--- src/rtl/ahb_lite_ram_arbiter.sv ---
// Two-port AHB-Lite slave sharing one single-port synchronous RAM.
// Each port has one wait state minimum; a round-robin pointer resolves contention.
module ahb_lite_ram_arbiter #(
  parameter int unsigned ADDRWIDTH = 10,
  parameter int unsigned DATAWIDTH = 32
) (
  input  logic                 HCLK,
  input  logic                 HRESETn,

  input  logic                 HSEL0,
  input  logic                 HWRITE0,
  input  logic [1:0]           HTRANS0,
  input  logic [2:0]           HSIZE0,
  input  logic [2:0]           HBURST0,
  input  logic [31:0]          HADDR0,
  input  logic [DATAWIDTH-1:0] HWDATA0,
  output logic                 HREADYOUT0,
  output logic                 HRESP0,
  output logic [DATAWIDTH-1:0] HRDATA0,

  input  logic                 HSEL1,
  input  logic                 HWRITE1,
  input  logic [1:0]           HTRANS1,
  input  logic [2:0]           HSIZE1,
  input  logic [2:0]           HBURST1,
  input  logic [31:0]          HADDR1,
  input  logic [DATAWIDTH-1:0] HWDATA1,
  output logic                 HREADYOUT1,
  output logic                 HRESP1,
  output logic [DATAWIDTH-1:0] HRDATA1,

  output logic                 mem_en,
  output logic                 mem_we,
  output logic [ADDRWIDTH-1:0] mem_addr,
  output logic [2:0]           mem_size,
  output logic [DATAWIDTH-1:0] mem_wdata,
  input  logic [DATAWIDTH-1:0] mem_rdata
);

  typedef enum logic [2:0] {
    PIdle = 3'd0,
    PWait = 3'd1,
    PResp = 3'd2,
    PErr1 = 3'd3,
    PErr2 = 3'd4
  } port_state_e;

  localparam logic [2:0] MaxSize = 3'b010;

  // Per-port views of the AHB inputs
  logic [1:0]           sel_in;
  logic [1:0]           write_in;
  logic [1:0]           active_in;
  logic [2:0]           size_in  [2];
  logic [ADDRWIDTH-1:0] addr_in  [2];
  logic [DATAWIDTH-1:0] wdata_in [2];

  assign sel_in      = {HSEL1, HSEL0};
  assign write_in    = {HWRITE1, HWRITE0};
  assign active_in   = {HTRANS1[1], HTRANS0[1]};
  assign size_in[0]  = HSIZE0;
  assign size_in[1]  = HSIZE1;
  assign addr_in[0]  = HADDR0[ADDRWIDTH-1:0];
  assign addr_in[1]  = HADDR1[ADDRWIDTH-1:0];
  assign wdata_in[0] = HWDATA0;
  assign wdata_in[1] = HWDATA1;

  logic unused_inputs;
  assign unused_inputs = ^{HBURST0, HBURST1, HTRANS0[0], HTRANS1[0],
                           HADDR0[31:ADDRWIDTH], HADDR1[31:ADDRWIDTH]};

  port_state_e          state_q   [2];
  port_state_e          state_d   [2];
  logic [ADDRWIDTH-1:0] addr_q    [2];
  logic [ADDRWIDTH-1:0] addr_d    [2];
  logic [2:0]           size_q    [2];
  logic [2:0]           size_d    [2];
  logic [DATAWIDTH-1:0] rdata_q   [2];
  logic [DATAWIDTH-1:0] rdata_d   [2];
  logic [1:0]           write_q,   write_d;
  logic [1:0]           rd_pend_q, rd_pend_d;
  logic                 rr_ptr_q,  rr_ptr_d;

  logic [1:0]           hready;
  logic [1:0]           hresp;
  logic [1:0]           accept;
  logic [1:0]           waiting;
  logic [1:0]           grant;
  logic [DATAWIDTH-1:0] hrdata [2];

  // Bus-facing status decoded from each port state
  always_comb begin
    for (int p = 0; p < 2; p++) begin
      hready[p] = 1'b1;
      hresp[p]  = 1'b0;
      case (state_q[p])
        PWait: hready[p] = 1'b0;
        PErr1: begin
          hready[p] = 1'b0;
          hresp[p]  = 1'b1;
        end
        PErr2:   hresp[p] = 1'b1;
        default: ;
      endcase
      waiting[p] = (state_q[p] == PWait);
      accept[p]  = sel_in[p] & active_in[p] & hready[p];
      // Read data is live from the RAM in the response cycle, held afterwards
      hrdata[p]  = rd_pend_q[p] ? mem_rdata : rdata_q[p];
    end
  end

  always_comb begin
    grant    = 2'b00;
    rr_ptr_d = rr_ptr_q;
    unique case (waiting)
      2'b01: begin
        grant    = 2'b01;
        rr_ptr_d = 1'b1;
      end
      2'b10: begin
        grant    = 2'b10;
        rr_ptr_d = 1'b0;
      end
      2'b11: begin
        grant    = rr_ptr_q ? 2'b10 : 2'b01;
        rr_ptr_d = ~rr_ptr_q;
      end
      default: ;
    endcase
  end

  always_comb begin
    mem_en    = |grant;
    mem_we    = 1'b0;
    mem_addr  = addr_q[0];
    mem_size  = size_q[0];
    mem_wdata = wdata_in[0];
    if (grant[1]) begin
      mem_we    = write_q[1];
      mem_addr  = addr_q[1];
      mem_size  = size_q[1];
      mem_wdata = wdata_in[1];
    end else if (grant[0]) begin
      mem_we = write_q[0];
    end
  end

  always_comb begin
    for (int p = 0; p < 2; p++) begin
      state_d[p]   = state_q[p];
      addr_d[p]    = addr_q[p];
      size_d[p]    = size_q[p];
      write_d[p]   = write_q[p];
      rdata_d[p]   = hrdata[p];
      rd_pend_d[p] = grant[p] & ~write_q[p];
      case (state_q[p])
        PIdle, PResp, PErr2: begin
          if (accept[p]) begin
            addr_d[p]  = addr_in[p];
            size_d[p]  = size_in[p];
            write_d[p] = write_in[p];
            state_d[p] = (size_in[p] <= MaxSize) ? PWait : PErr1;
          end else begin
            state_d[p] = PIdle;
          end
        end
        PWait: begin
          if (grant[p]) state_d[p] = PResp;
        end
        PErr1:   state_d[p] = PErr2;
        default: state_d[p] = PIdle;
      endcase
    end
  end

  always_ff @(posedge HCLK or negedge HRESETn) begin
    if (!HRESETn) begin
      for (int p = 0; p < 2; p++) begin
        state_q[p] <= PIdle;
        addr_q[p]  <= '0;
        size_q[p]  <= '0;
        rdata_q[p] <= '0;
      end
      write_q   <= '0;
      rd_pend_q <= '0;
      rr_ptr_q  <= 1'b0;
    end else begin
      for (int p = 0; p < 2; p++) begin
        state_q[p] <= state_d[p];
        addr_q[p]  <= addr_d[p];
        size_q[p]  <= size_d[p];
        rdata_q[p] <= rdata_d[p];
      end
      write_q   <= write_d;
      rd_pend_q <= rd_pend_d;
      rr_ptr_q  <= rr_ptr_d;
    end
  end

  assign HREADYOUT0 = hready[0];
  assign HREADYOUT1 = hready[1];
  assign HRESP0     = hresp[0];
  assign HRESP1     = hresp[1];
  assign HRDATA0    = hrdata[0];
  assign HRDATA1    = hrdata[1];

endmodule

--- config.mk ---
export PLATFORM = ihp-sg13g2
export DESIGN_NAME = ahb_lite_ram_arbiter
export DESIGN_NICKNAME = d
export VERILOG_FILES = /design/src/rtl/ahb_lite_ram_arbiter.sv
export SDC_FILE = /design/constraint.sdc
export NUM_CORES = 1
export LEC_CHECK = 0
export BUFFER_PORTS_ARGS = -buffer_cell sg13g2_buf_2
export CAP_MARGIN = 10
export CELL_PAD_IN_SITES_DETAIL_PLACEMENT = 1
export CELL_PAD_IN_SITES_GLOBAL_PLACEMENT = 2
export CORE_ASPECT_RATIO = 1.2
export CORE_UTILIZATION = 29
export CTS_CLUSTER_SIZE = 6
export DETAILED_ROUTE_END_ITERATION = 16
export PLACE_DENSITY = 0.87
export SETUP_SLACK_MARGIN = 0.1
export SYNTH_ARGS = -nofsm -noshare
export SYNTH_HDL_FRONTEND = slang
export SYNTH_SLANG_ARGS = --single-unit
--- constraint.sdc ---
create_clock -name HCLK -period 2.3 [get_ports HCLK]
set_input_delay 0 -clock HCLK [delete_from_list [all_inputs] [get_ports HCLK]]
set_output_delay 0 -clock HCLK [all_outputs]
set_load 0.005 [all_outputs]
==> results of run 1 <==
-- kinds of logic after synthesis --
| kind of cell | Yosys count |
|---|---|
| mux | 136 |
| simple gates | 25 |
| compound gates | 11 |
| flops | 101 |
| buf+inv | 22 |
-- tightest hold or removal path, delay by kind of cell --
kind	cells	cell delay (ns)
compound gates	1	0.07
simple gates	1	0.05
mux	1	0.10
buf+inv	1	0.06
-- metal layers --
metal | vias up | routed length [um] | global-route usage, %
Metal1 | 1826 | - | -
Metal2 | 1675 | 13700 | 20.0
Metal3 | 41 | 8640 | 10.2
Metal4 | 0 | 259 | 0
Metal5 | - | 0 | 0
-- final timing paths --
check | startpoint | end | cells after the start | slack [ns]
min in group asynchronous | HRESETn | state_q[0] | 2 | 0.31
setup reg to reg | state_q[3] | addr_q[14] | 5 | 1.02
max in group asynchronous | HRESETn | rdata_q[10] | 5 | 1.35
hold / removal | HTRANS0[1] | addr_q[13] | 4 | 0.04
hold reg to reg | write_q[0] | rd_pend_q[0] | 1 | 0.24
setup / recovery | state_q[3] | mem_addr[0] | 7 | 0.53
-- power by group through the flow --
stage | clock network [W] | logic (W) | registers, W
floorplan | 0 | 0.000612 | 0.00333
detailed placement | 0 | 0.00133 | 0.00339
global placement | 0 | 0.00130 | 0.00336
global route | 0.00168 | 0.00152 | 0.00340
CTS | 0.00162 | 0.00141 | 0.00336
finish | 0.00159 | 0.00140 | 0.00336
-- cell usage in the layout, fill, tap and decap left out, types with 4 or more instances in the layout --
| master | instances |
|---|---|
| buf_2 | 246 |
| buf_16 | 16 |
| nor2_1 | 4 |
| inv_1 | 18 |
| dfrbpq_1 | 101 |
| dlygate4sd3_1 | 61 |
| nand2_1 | 4 |
| o21ai_1 | 6 |
| mux2_1 | 136 |
| buf_1 | 33 |
-- metrics by stage --
step / instances / hold slack, ns / total power (W) / setup WS, ns
final: 648 / 0.0407 / 0.00634 / 0.535
after floorplan: 295 / 0.0791 / 0.00394 / 1.39
after CTS: 648 / 0.0182 / 0.00639 / 0.480
after global placement: 559 / 0.173 / 0.00466 / 0.856
after detailed placement: 559 / 0.174 / 0.00471 / 0.811
after global routing: 648 / 0.0255 / 0.00659 / 0.359
-- flip-flops by register name, indices dropped and copies added, names as in the netlist --
register / count
rdata_q: 64
rd_pend_q: 2
state_q: 6
addr_q: 20
write_q: 2
rr_ptr_q: 1
size_q: 6
-- final cells by class --
class,instances,area [um2],area share (%)
Sequential cell,101,4950,40.9
Timing Repair Buffer,340,3470,28.7
Multi-Input combinational cell,172,2820,23.3
Clock buffer,17,749,6.20
Clock inverter,11,59.9,0.495
Inverter,7,38.1,0.315
==> summary.txt, run 1 <==
Run status
  • Status: complete, but fails checks
  • Violated checks: fanout limit

Critical path
  • Critical Path Source Type: register
  • Worst Setup Path Type: register to output port
  • Critical Path Fanout Max: 8
  • CP peak stage delay: 0.27 ns
  • CP arrival: 1.77 ns
  • Critical path's slowest cell: buf_1
  • CP endpoint kind: output port
  • CP dominant cell by count: buf_1
  • WP data required: 2.30 ns
  • Crit path buffers/inverters: 3
  • CP delay by family, top: buffers and inverters
  • Critical-path cell list: nor2b_2, nand3b_1, nand2_2, buf_1, buf_1, mux2_1, buf_2

Place
  • I/O Buffers: 244
  • DP Area: 10,300 um2
  • RePlAce Congestion: 0.600
  • Post-detail-place hpwl: 17.5 mm

Final layout
  • Fin util: 45.0%
  • Area Overhead vs Synth: 51.2%
  • Share of cells above drive strength 1: 41.5%
  • Design Area, Final: 12,100 um2
  • # nets final: 821
  • ANT cells: 0
  • Fillers: 1,729

Synthesis
  • Most used DFF post-synth: dfrbpq_1
  • Syn avg cell area: 27.1 um2
  • Biggest area consumer among synthesized cells: dfrbpq_1
  • Yosys reg bits: 101
  • Synth Instances: 295
  • Sequential area share after synthesis: 61.9%
  • Synth top area share: 61.9%
  • Compound-Gate Fraction of Synth Area: 1.48%
  • Post-synthesis simple-gate area fraction: 2.95%
  • Main combinational cell family by area after synthesis: multiplexers
  • Top post-synthesis cells by area: dfrbpq_1, mux2_1, buf_8, buf_1, o21ai_1
  • Post-synthesis mux area share: 30.9%
  • Top-count cell post-synth: mux2_1
  • Commonest cells in the netlist: mux2_1, dfrbpq_1, buf_1
  • Yosys warning count: 1
  • Netlist Area Pre-Place: 7990 um2
  • Post-Syn Nets: 477
  • Xor and xnor fraction of the mapped netlist area: 0%
  • Post-synthesis cell type count: 21

Floorplanning
  • Tap cells: 0
  • Starting Density: 29.8%
  • Die area: 40,500 um2
  • I/O pin cnt: 297
  • Row count: 47
  • Die Span Y: 217 um
  • Die X: 187 um
  • Core area: 26,900 um2

Global route
  • Vias in the first global route: 4,011
  • First-pass GRT wire length: 32.7 mm
  • Initial antenna violation count: 0
  • Largest net degree at the start of global routing: 17
  • Final global-route overflow total: 0
  • GR Util All Layers: 7.33%

Power and ir drop
  • PD cells: 525 nW/um2
  • Leakage: 974 nW
  • Psw: 0.00123 W
  • Net Sw Frac: 19.4%
  • Combinational power share: 22.0%
  • Clock power share: 25.0%
  • Reg power frac: 53.0%
  • Worst vdd ir: 6.07 mV
  • P_int: 0.00511 W

Clocking
  • CTS root buf: buf_8
  • CTS Sinks: 101
  • H-tree depth: 4
  • Post CTS Setup Buffer Count: 0
  • Hold_buf cts: 61
  • Max clock buf depth: 2
  • CTS tree: built
  • Worst-Skew Late Latency: 0.30 ns
  • Num CTS Buffers: 17
  • Post-CTS Resized: 0
  • Clk slew on worst S/H paths: 0.03 ns

Drt
  • DR WL/cell: 34.9 um
  • DRC: 0
  • Initial DRC Count: 170
  • DR vias/cell: 5.47
  • Routed WL: 22.6 mm
  • Vias post-DR: 3,542
  • Routed Antenna Nets: 0
  • DR pass1 iterations: 4

Timing
  • Slew headroom: 89.2%
  • Final hold vios: 0
  • Max-fanout violation count: 1
  • RSZ-0062 raised after global routing: no
  • Slew @ Worst Pin: 0.270 ns
  • Tmin final: 1.77 ns
  • Period utilization: 76.8%
  • Setup TNS Final: 0 ns
  • Fmax: 0.566 GHz
  • Clock skew: 0.00528 ns
  • Slew Viols, Final: 0
  • Final Setup Violations: 0

Run
  • Max cap viols: 0

Hold path
  • HP Class: input pin to register
(Power assumes the default switching activity.)
==> inputs of run 2 (changes only) <==
clock period = 1.79 ns   (was 2.3 ns; I/O delays follow)
==> run 2 against run 1 <==
Against the previous run: the run still ends with fanout limit unresolved; utilization is 0.20 points higher; clock skew decreased by 0.0023 ns; wire length up 0.41%; first-iteration DRC count decreased by 32%; largest power group unchanged; sequential power increased by 29%.
==> summary.txt, run 2 (synthesis gave the netlist of run 1 again) <==
Final layout
  • Share of cells above drive strength 1: 41.9% (+0.38 points)
  • Commonest non-fill, non-tap cell in the layout: buf_2
  • Design Area, Final: 12,100 um2 (+0.44%)
  • Fin util: 45.2% (+0.20 points)
  • Area Overhead vs Synth: 51.8%
  • Max reg flops: 64 (unchanged)
  • Reg with most FFs: rdata_q
  • Top Registers: rdata_q x64, addr_q x20
  • ANT cells: 0 (unchanged)
  • # nets final: 827 (+0.73%)
  • Most frequent cells in the layout: buf_2, mux2_1, dfrbpq_1

Place
  • Dpl ws: 0.459 ns (-0.352 ns)
  • Post-detail-place hpwl: 17.8 mm (+1.6%)
  • RePlAce Congestion: 0.597 (-0.48%)
  • I/O Buffers: 244 (unchanged)
  • DP Area: 10,300 um2 (+0.33%)

Run status
  • Status: complete, but fails checks
  • Violated checks: fanout limit

Floorplanning
  • Tap cells: 0 (unchanged)
  • Die Span Y: 217 um (unchanged)
  • Core area: 26,900 um2 (unchanged)
  • I/O pin cnt: 297 (unchanged)
  • Die X: 187 um (unchanged)
  • Die area: 40,500 um2 (unchanged)
  • Starting Density: 29.8% (unchanged)
  • Row count: 47 (unchanged)

Hold path
  • HP Class: input pin to register
  • Worst Hold Path Cells: 5 (+1)
  • Worst hold path endpoint: state_q[1]
  • Worst hold start: HSEL1

Timing
  • Clock skew: 0.00301 ns (-0.00227 ns)
  • Final Setup Violations: 0 (unchanged)
  • Slew Viols, Final: 0 (unchanged)
  • Max-fanout violation count: 1 (unchanged)
  • Slew headroom: 89.3% (+0.11 points)
  • Fmax: 0.670 GHz
  • Period utilization: 83.4%
  • RSZ-0062 raised after global routing: no
  • Final WS setup: 0.298 ns (-0.237 ns)
  • Final hold vios: 0 (unchanged)
  • Tmin final: 1.49 ns
  • Slew @ Worst Pin: 0.267 ns (-0.00277 ns)
  • Setup TNS Final: 0 ns (unchanged)

Drt
  • DR vias/cell: 5.45 (-0.33%)
  • DR pass1 iterations: 4 (unchanged)
  • DR WL/cell: 34.8 um (-0.51%)
  • DRC: 0 (unchanged)
  • Vias post-DR: 3,563 (+0.59%)
  • Initial DRC Count: 115 (-32%)
  • Routed Antenna Nets: 0 (unchanged)
  • Routed WL: 22.7 mm (+0.41%)

Power and ir drop
  • PD cells: 672 nW/um2 (+28%)
  • Power, Total: 0.00815 W (+29%)
  • Worst vdd ir: 5.73 mV (-5.5%)
  • Leakage: 971 nW (-0.34%)

Global route
  • First-pass GRT wire length: 33.4 mm (+2.1%)
  • GR Util All Layers: 7.43% (+0.098 points)
  • Final global-route overflow total: 0 (unchanged)
  • Initial antenna violation count: 0 (unchanged)
  • Largest net degree at the start of global routing: 17 (unchanged)
  • Vias in the first global route: 4,052 (+1.0%)

Critical path
  • CP arrival: 1.49 ns (-0.28 ns)
  • Reg2reg setup slack: 0.65 ns (-0.37 ns)
  • Critical Path Fanout Max: 7 (-1)
  • WP data required: 1.79 ns (-0.51 ns)
  • Worst r2r dst: addr_q[4]
  • CP endpoint kind: output port
  • Critical Path Source Type: register
  • Reg2Reg Depth: 4 (-1)
  • Worst Setup Path Type: register to output port
  • Reg2reg start: state_q[0]

Clocking
  • Clk slew on worst S/H paths: 0.03 ns (about the same)
  • CTS Sinks: 101 (unchanged)
  • H-tree depth: 4 (unchanged)
  • Num CTS Buffers: 17 (unchanged)
  • CTS root buf: buf_8
  • Worst-Skew Late Latency: 0.29 ns (about the same)
  • CTS tree: built
  • Max clock buf depth: 2 (unchanged)

Run
  • Max cap viols: 0 (unchanged)
==> run 2: changes by cell type in the layout (fill, tap and decap cells not counted) <==
cell   before  now
buf_1      33   34
buf_2     246  251
==> run 2: report_power, final <==
part / switching, W / internal [W]
clock: 0.000674 / 0.00135
combinational: 0.000729 / 0.00107
sequential: 0.000180 / 0.00414
total: 0.00158 / 0.00657
==> run 2: final cells by class <==
type	instances	area, um2
clock inverters	11	59.9
clock buffers	17	749
repair buffers	346	3520
inverters	7	38.1
fillers	1740	14700
multi-input cells	172	2820
flip-flops and latches	101	4950
==> run 2: worst max-delay path by stage <==
stage / from / to / slack (ns) / depth (start not counted)
2_1_floorplan: state_q[0] / addr_q[0] / 0.88 / 4
3_3_place_gp: state_q[3] / mem_addr[7] / 0.50 / 7
3_5_place_dp: state_q[3] / mem_addr[7] / 0.46 / 7
4_1_cts: state_q[3] / mem_addr[7] / 0.13 / 7
5_1_grt: state_q[3] / mem_wdata[14] / 0.13 / 7
6_report: state_q[3] / mem_wdata[20] / 0.30 / 7
==> run 2: layer usage <==
metal | routed length, um | GRT usage (%) | up-vias
Metal4 | 125 | 0 | 0
Metal5 | 0 | 0 | -
Metal1 | - | - | 1837
Metal2 | 13700 | 20.1 | 1708
Metal3 | 8870 | 10.5 | 18
==> run 2: critical path, cell delays in order (launching register included) <==
cell,delay (ns)
dfrbpq_1,0.19
nor2b_2,0.15
nand3b_1,0.16
nand2_2,0.08
buf_2,0.14
buf_1,0.19
mux2_1,0.21
buf_2,0.09
==> run 2: what timing repair did <==
item,CTS,global route
hold buffers,61,0
setup buffers,0,2
endpoints found under the hold margin,97,0
resized for setup,0,2
setup endpoints to repair,0,24
==> run 2: through the flow <==
| step | std cells | hold slack, ns |
|---|---|---|
| after detailed placement | 563 | 0.180 |
| after floorplan | 295 | 0.0791 |
| final | 654 | 0.0593 |
| after CTS | 652 | 0.0339 |
| after global placement | 563 | 0.172 |
| after global routing | 654 | 0.0513 |
==> inputs of run 3 (changes only) <==
ABC_AREA = 1   (was not set)
CORE_UTILIZATION = 28   (was 29)
clock period = 1.42 ns   (was 1.79 ns; I/O delays follow)
==> run 3 against run 2 <==
Against the previous run: the flow still finishes with violations (fanout limit); synthesized area is 9.4% higher; total power grew 25%; clock skew grew 0.0077 ns; cell area up 9.8%; largest cell class unchanged.
==> summary.txt, run 3 <==
Floorplanning
  • Core area: 30,400 um2 (+13%)
  • Tap cells: 0 (unchanged)
  • Die Span Y: 229 um (+5.4%)
  • Die area: 44,900 um2 (+11%)
  • Die X: 196 um (+5.2%)
  • I/O pin cnt: 297 (unchanged)
  • Starting Density: 28.8% (-0.99 points)
  • Row count: 50 (+6.4%)

Final layout
  • Share of cells above drive strength 1: 43.0% (+1.1 points)
  • Final cell count without fillers: 833 (+27%)
  • # nets final: 1,006 (+22%)
  • Max reg flops: 64 (unchanged)
  • Commonest non-fill, non-tap cell in the layout: buf_2
  • Area Overhead vs Synth: 52.4%
  • Design Area, Final: 13,300 um2 (+9.8%)
  • Top Registers: rdata_q x64, addr_q x20
  • Reg with most FFs: rdata_q
  • Most frequent cells in the layout: buf_2, dfrbpq_1, nand2_1
  • ANT cells: 0 (unchanged)

Place
  • Dpl cells: 728 (+29%)
  • Post-detail-place hpwl: 19.5 mm (+9.2%)
  • RePlAce Congestion: 0.602 (+0.80%)
  • I/O Buffers: 244 (unchanged)
  • DP Area: 11,000 um2 (+6.5%)

Synthesis
  • Top post-synthesis cells by area: dfrbpq_1, mux2_1, nand2_1, nand3_1, nand2_2
  • Syn avg cell area: 19.1 um2 (-29%)
  • Most used DFF post-synth: dfrbpq_1
  • Yosys warning count: 1 (unchanged)
  • Post-synthesis cell type count: 20 (-4.8%)
  • Yosys reg bits: 101 (unchanged)
  • Synth Instances: 457 (+55%)
  • Top-count cell post-synth: dfrbpq_1
  • Commonest cells in the netlist: dfrbpq_1, nand2_1, mux2_1
  • Biggest area consumer among synthesized cells: dfrbpq_1
  • Netlist Area Pre-Place: 8740 um2 (+9.4%)
  • Post-Syn Nets: 639 (+34%)
  • Sequential area share after synthesis: 56.6% (-5.3 points)
  • Synth top area share: 56.6% (-5.3 points)

Power and ir drop
  • PD cells: 765 nW/um2 (+14%)
  • Psw: 0.00208 W (+32%)
  • Worst vdd ir: 7.88 mV (+38%)
  • Power, Total: 0.0102 W (+25%)
  • Combinational power share: 23.0% (+0.9 points)
  • P_int: 0.00811 W (+23%)
  • Net Sw Frac: 20.4% (+1.0 points)
  • Reg power frac: 51.9% (-1.1 points)
  • Leakage: 1110 nW (+14%)
  • Clock power share: 25.1% (+0.2 points)

Critical path
  • Critical path's slowest cell: dfrbpq_2
  • Worst Setup Path Type: register to output port
  • CP endpoint kind: output port
  • WP data required: 1.42 ns (-0.37 ns)
  • Reg2reg setup slack: 0.39 ns (-0.26 ns)
  • Critical Path Source Type: register
  • Reg2reg start: state_q[3]
  • CP arrival: 1.24 ns (-0.25 ns)
  • CP dominant cell by count: buf_8
  • Worst r2r dst: addr_q[10]
  • Reg2Reg Depth: 5 (+1)
  • Critical Path Fanout Max: 8 (+1)
  • Critical-path cell list: inv_2, nand2_2, nor2_2, buf_8, buf_16, buf_8, buf_8, nand3_1, nand2_2, buf_2
  • CP peak stage delay: 0.18 ns (-0.03 ns)

Clocking
  • CTS root buf: buf_8
  • CTS tree: built
  • Num CTS Buffers: 17 (unchanged)
  • CTS Sinks: 101 (unchanged)
  • H-tree depth: 4 (unchanged)
  • Max clock buf depth: 2 (unchanged)
  • Clk slew on worst S/H paths: 0.03 ns (about the same)
  • Worst-Skew Late Latency: 0.30 ns (about the same)

Timing
  • Slew @ Worst Pin: 0.357 ns (+0.0891 ns)
  • Clock skew: 0.0107 ns (+0.00772 ns)
  • Final hold vios: 0 (unchanged)
  • Hold slack: 0.0415 ns (-0.0179 ns)
  • Final Setup Violations: 0 (unchanged)
  • Tmin final: 1.24 ns
  • Max-fanout violation count: 1 (unchanged)
  • Setup TNS Final: 0 ns (unchanged)
  • Slew Viols, Final: 0 (unchanged)
  • Slew headroom: 85.8% (-3.6 points)
  • Fmax: 0.803 GHz
  • RSZ-0062 raised after global routing: yes
  • Period utilization: 87.7%

Global route
  • First-pass GRT wire length: 36.7 mm (+10%)
  • Final global-route overflow total: 0 (unchanged)
  • Largest net degree at the start of global routing: 17 (unchanged)
  • Vias in the first global route: 4,752 (+17%)
  • GR Util All Layers: 7.32% (-0.11 points)
  • Initial antenna violation count: 0 (unchanged)

Drt
  • Vias post-DR: 4,281 (+20%)
  • Initial DRC Count: 156 (+36%)
  • DRC: 0 (unchanged)
  • DR WL/cell: 30.2 um (-13%)
  • DR pass1 iterations: 4 (unchanged)
  • Routed Antenna Nets: 0 (unchanged)
  • DR vias/cell: 5.14 (-5.7%)
  • Routed WL: 25.2 mm (+11%)

Run status
  • Status: complete, but fails checks
  • Violated checks: fanout limit

Hold path
  • Worst hold start: HTRANS0[1]
  • HP Class: input pin to register
  • Worst hold path endpoint: state_q[4]
  • Worst Hold Path Cells: 3 (-2)

Run
  • Max cap viols: 0 (unchanged)
==> run 3: changes by cell type in the layout (fill, tap and decap cells not counted), sizes merged, moves of 3 or more <==
cell | before | now
mux2 | 136 | 64
and2 | 3 | 0
o21ai | 6 | 34
inv | 18 | 45
nand3 | 2 | 51
buf | 302 | 336
nand3b | 3 | 0
nand2 | 5 | 127
==> run 3: worst max-delay path: cells and delay by family (launching register included) <==
| family | cells | cell delay, ns |
|---|---|---|
| buffers and inverters | 6 | 0.45 |
| flip-flops | 1 | 0.18 |
| AND/OR/NAND/NOR | 4 | 0.32 |
==> run 3: cell type report <==
type	instances	area, um2
Clock buffer	17	749
Clock inverter	11	59.9
Fill cell	2048	17100
Inverter	34	191
Multi-Input combinational cell	290	3160
Sequential cell	101	4950
Timing Repair Buffer	380	4210
==> run 3: cell families after synthesis <==
logic type,share of synthesized area (%)
and+or+nand+nor,18.8
AOI/OAI and AO/OA,3.74
DFF,56.6
buffers and inverters,7.60
muxes,13.3
==> run 3: metrics by stage <==
step	worst slack, ns	utilization, %
floorplan	0.668	-
CTS	0.0895	42.4
detailed placement	0.240	36.2
global placement	0.266	36.2
finish	0.175	43.9
global route	0.0691	43.9
==> run 3: worst max-delay path by stage <==
stage	slack (ns)	startpoint	endpoint
floorplan	0.67	state_q[1]	addr_q[4]
global placement	0.27	state_q[4]	mem_wdata[22]
detailed placement	0.24	state_q[4]	mem_wdata[22]
CTS	0.09	state_q[3]	mem_addr[8]
global route	0.07	state_q[2]	mem_wdata[21]
finish	0.18	state_q[2]	mem_wdata[21]
==> run 3: routing by layer <==
metal	GRT usage [%]	vias up	share of wire, %	wire (um)
Metal5	0	-	0	0
Metal1	-	2319	-	-
Metal2	17.4	1952	52	13100
Metal3	12.4	10	48	12000
Metal4	0.0501	0	0.19	47
==> run 3: timing repair <==
item	4_1_cts	5_1_grt
endpoints found under the setup margin	41	53
hold buffers	61	0
setup buffers	2	14
pin swaps	2	15
resized for setup	20	46
endpoints found under the hold margin	95	0
gates cloned	0	0
==> run 3: power by group through the flow <==
stage	Clock, W	Sequential [W]	Combinational, W
6_report	0.00256	0.00529	0.00234
3_3_place_gp	0	0.00527	0.00206
3_5_place_dp	0	0.00531	0.00208
4_1_cts	0.00261	0.00528	0.00225
2_1_floorplan	0	0.00524	0.000960
5_1_grt	0.00270	0.00533	0.00256
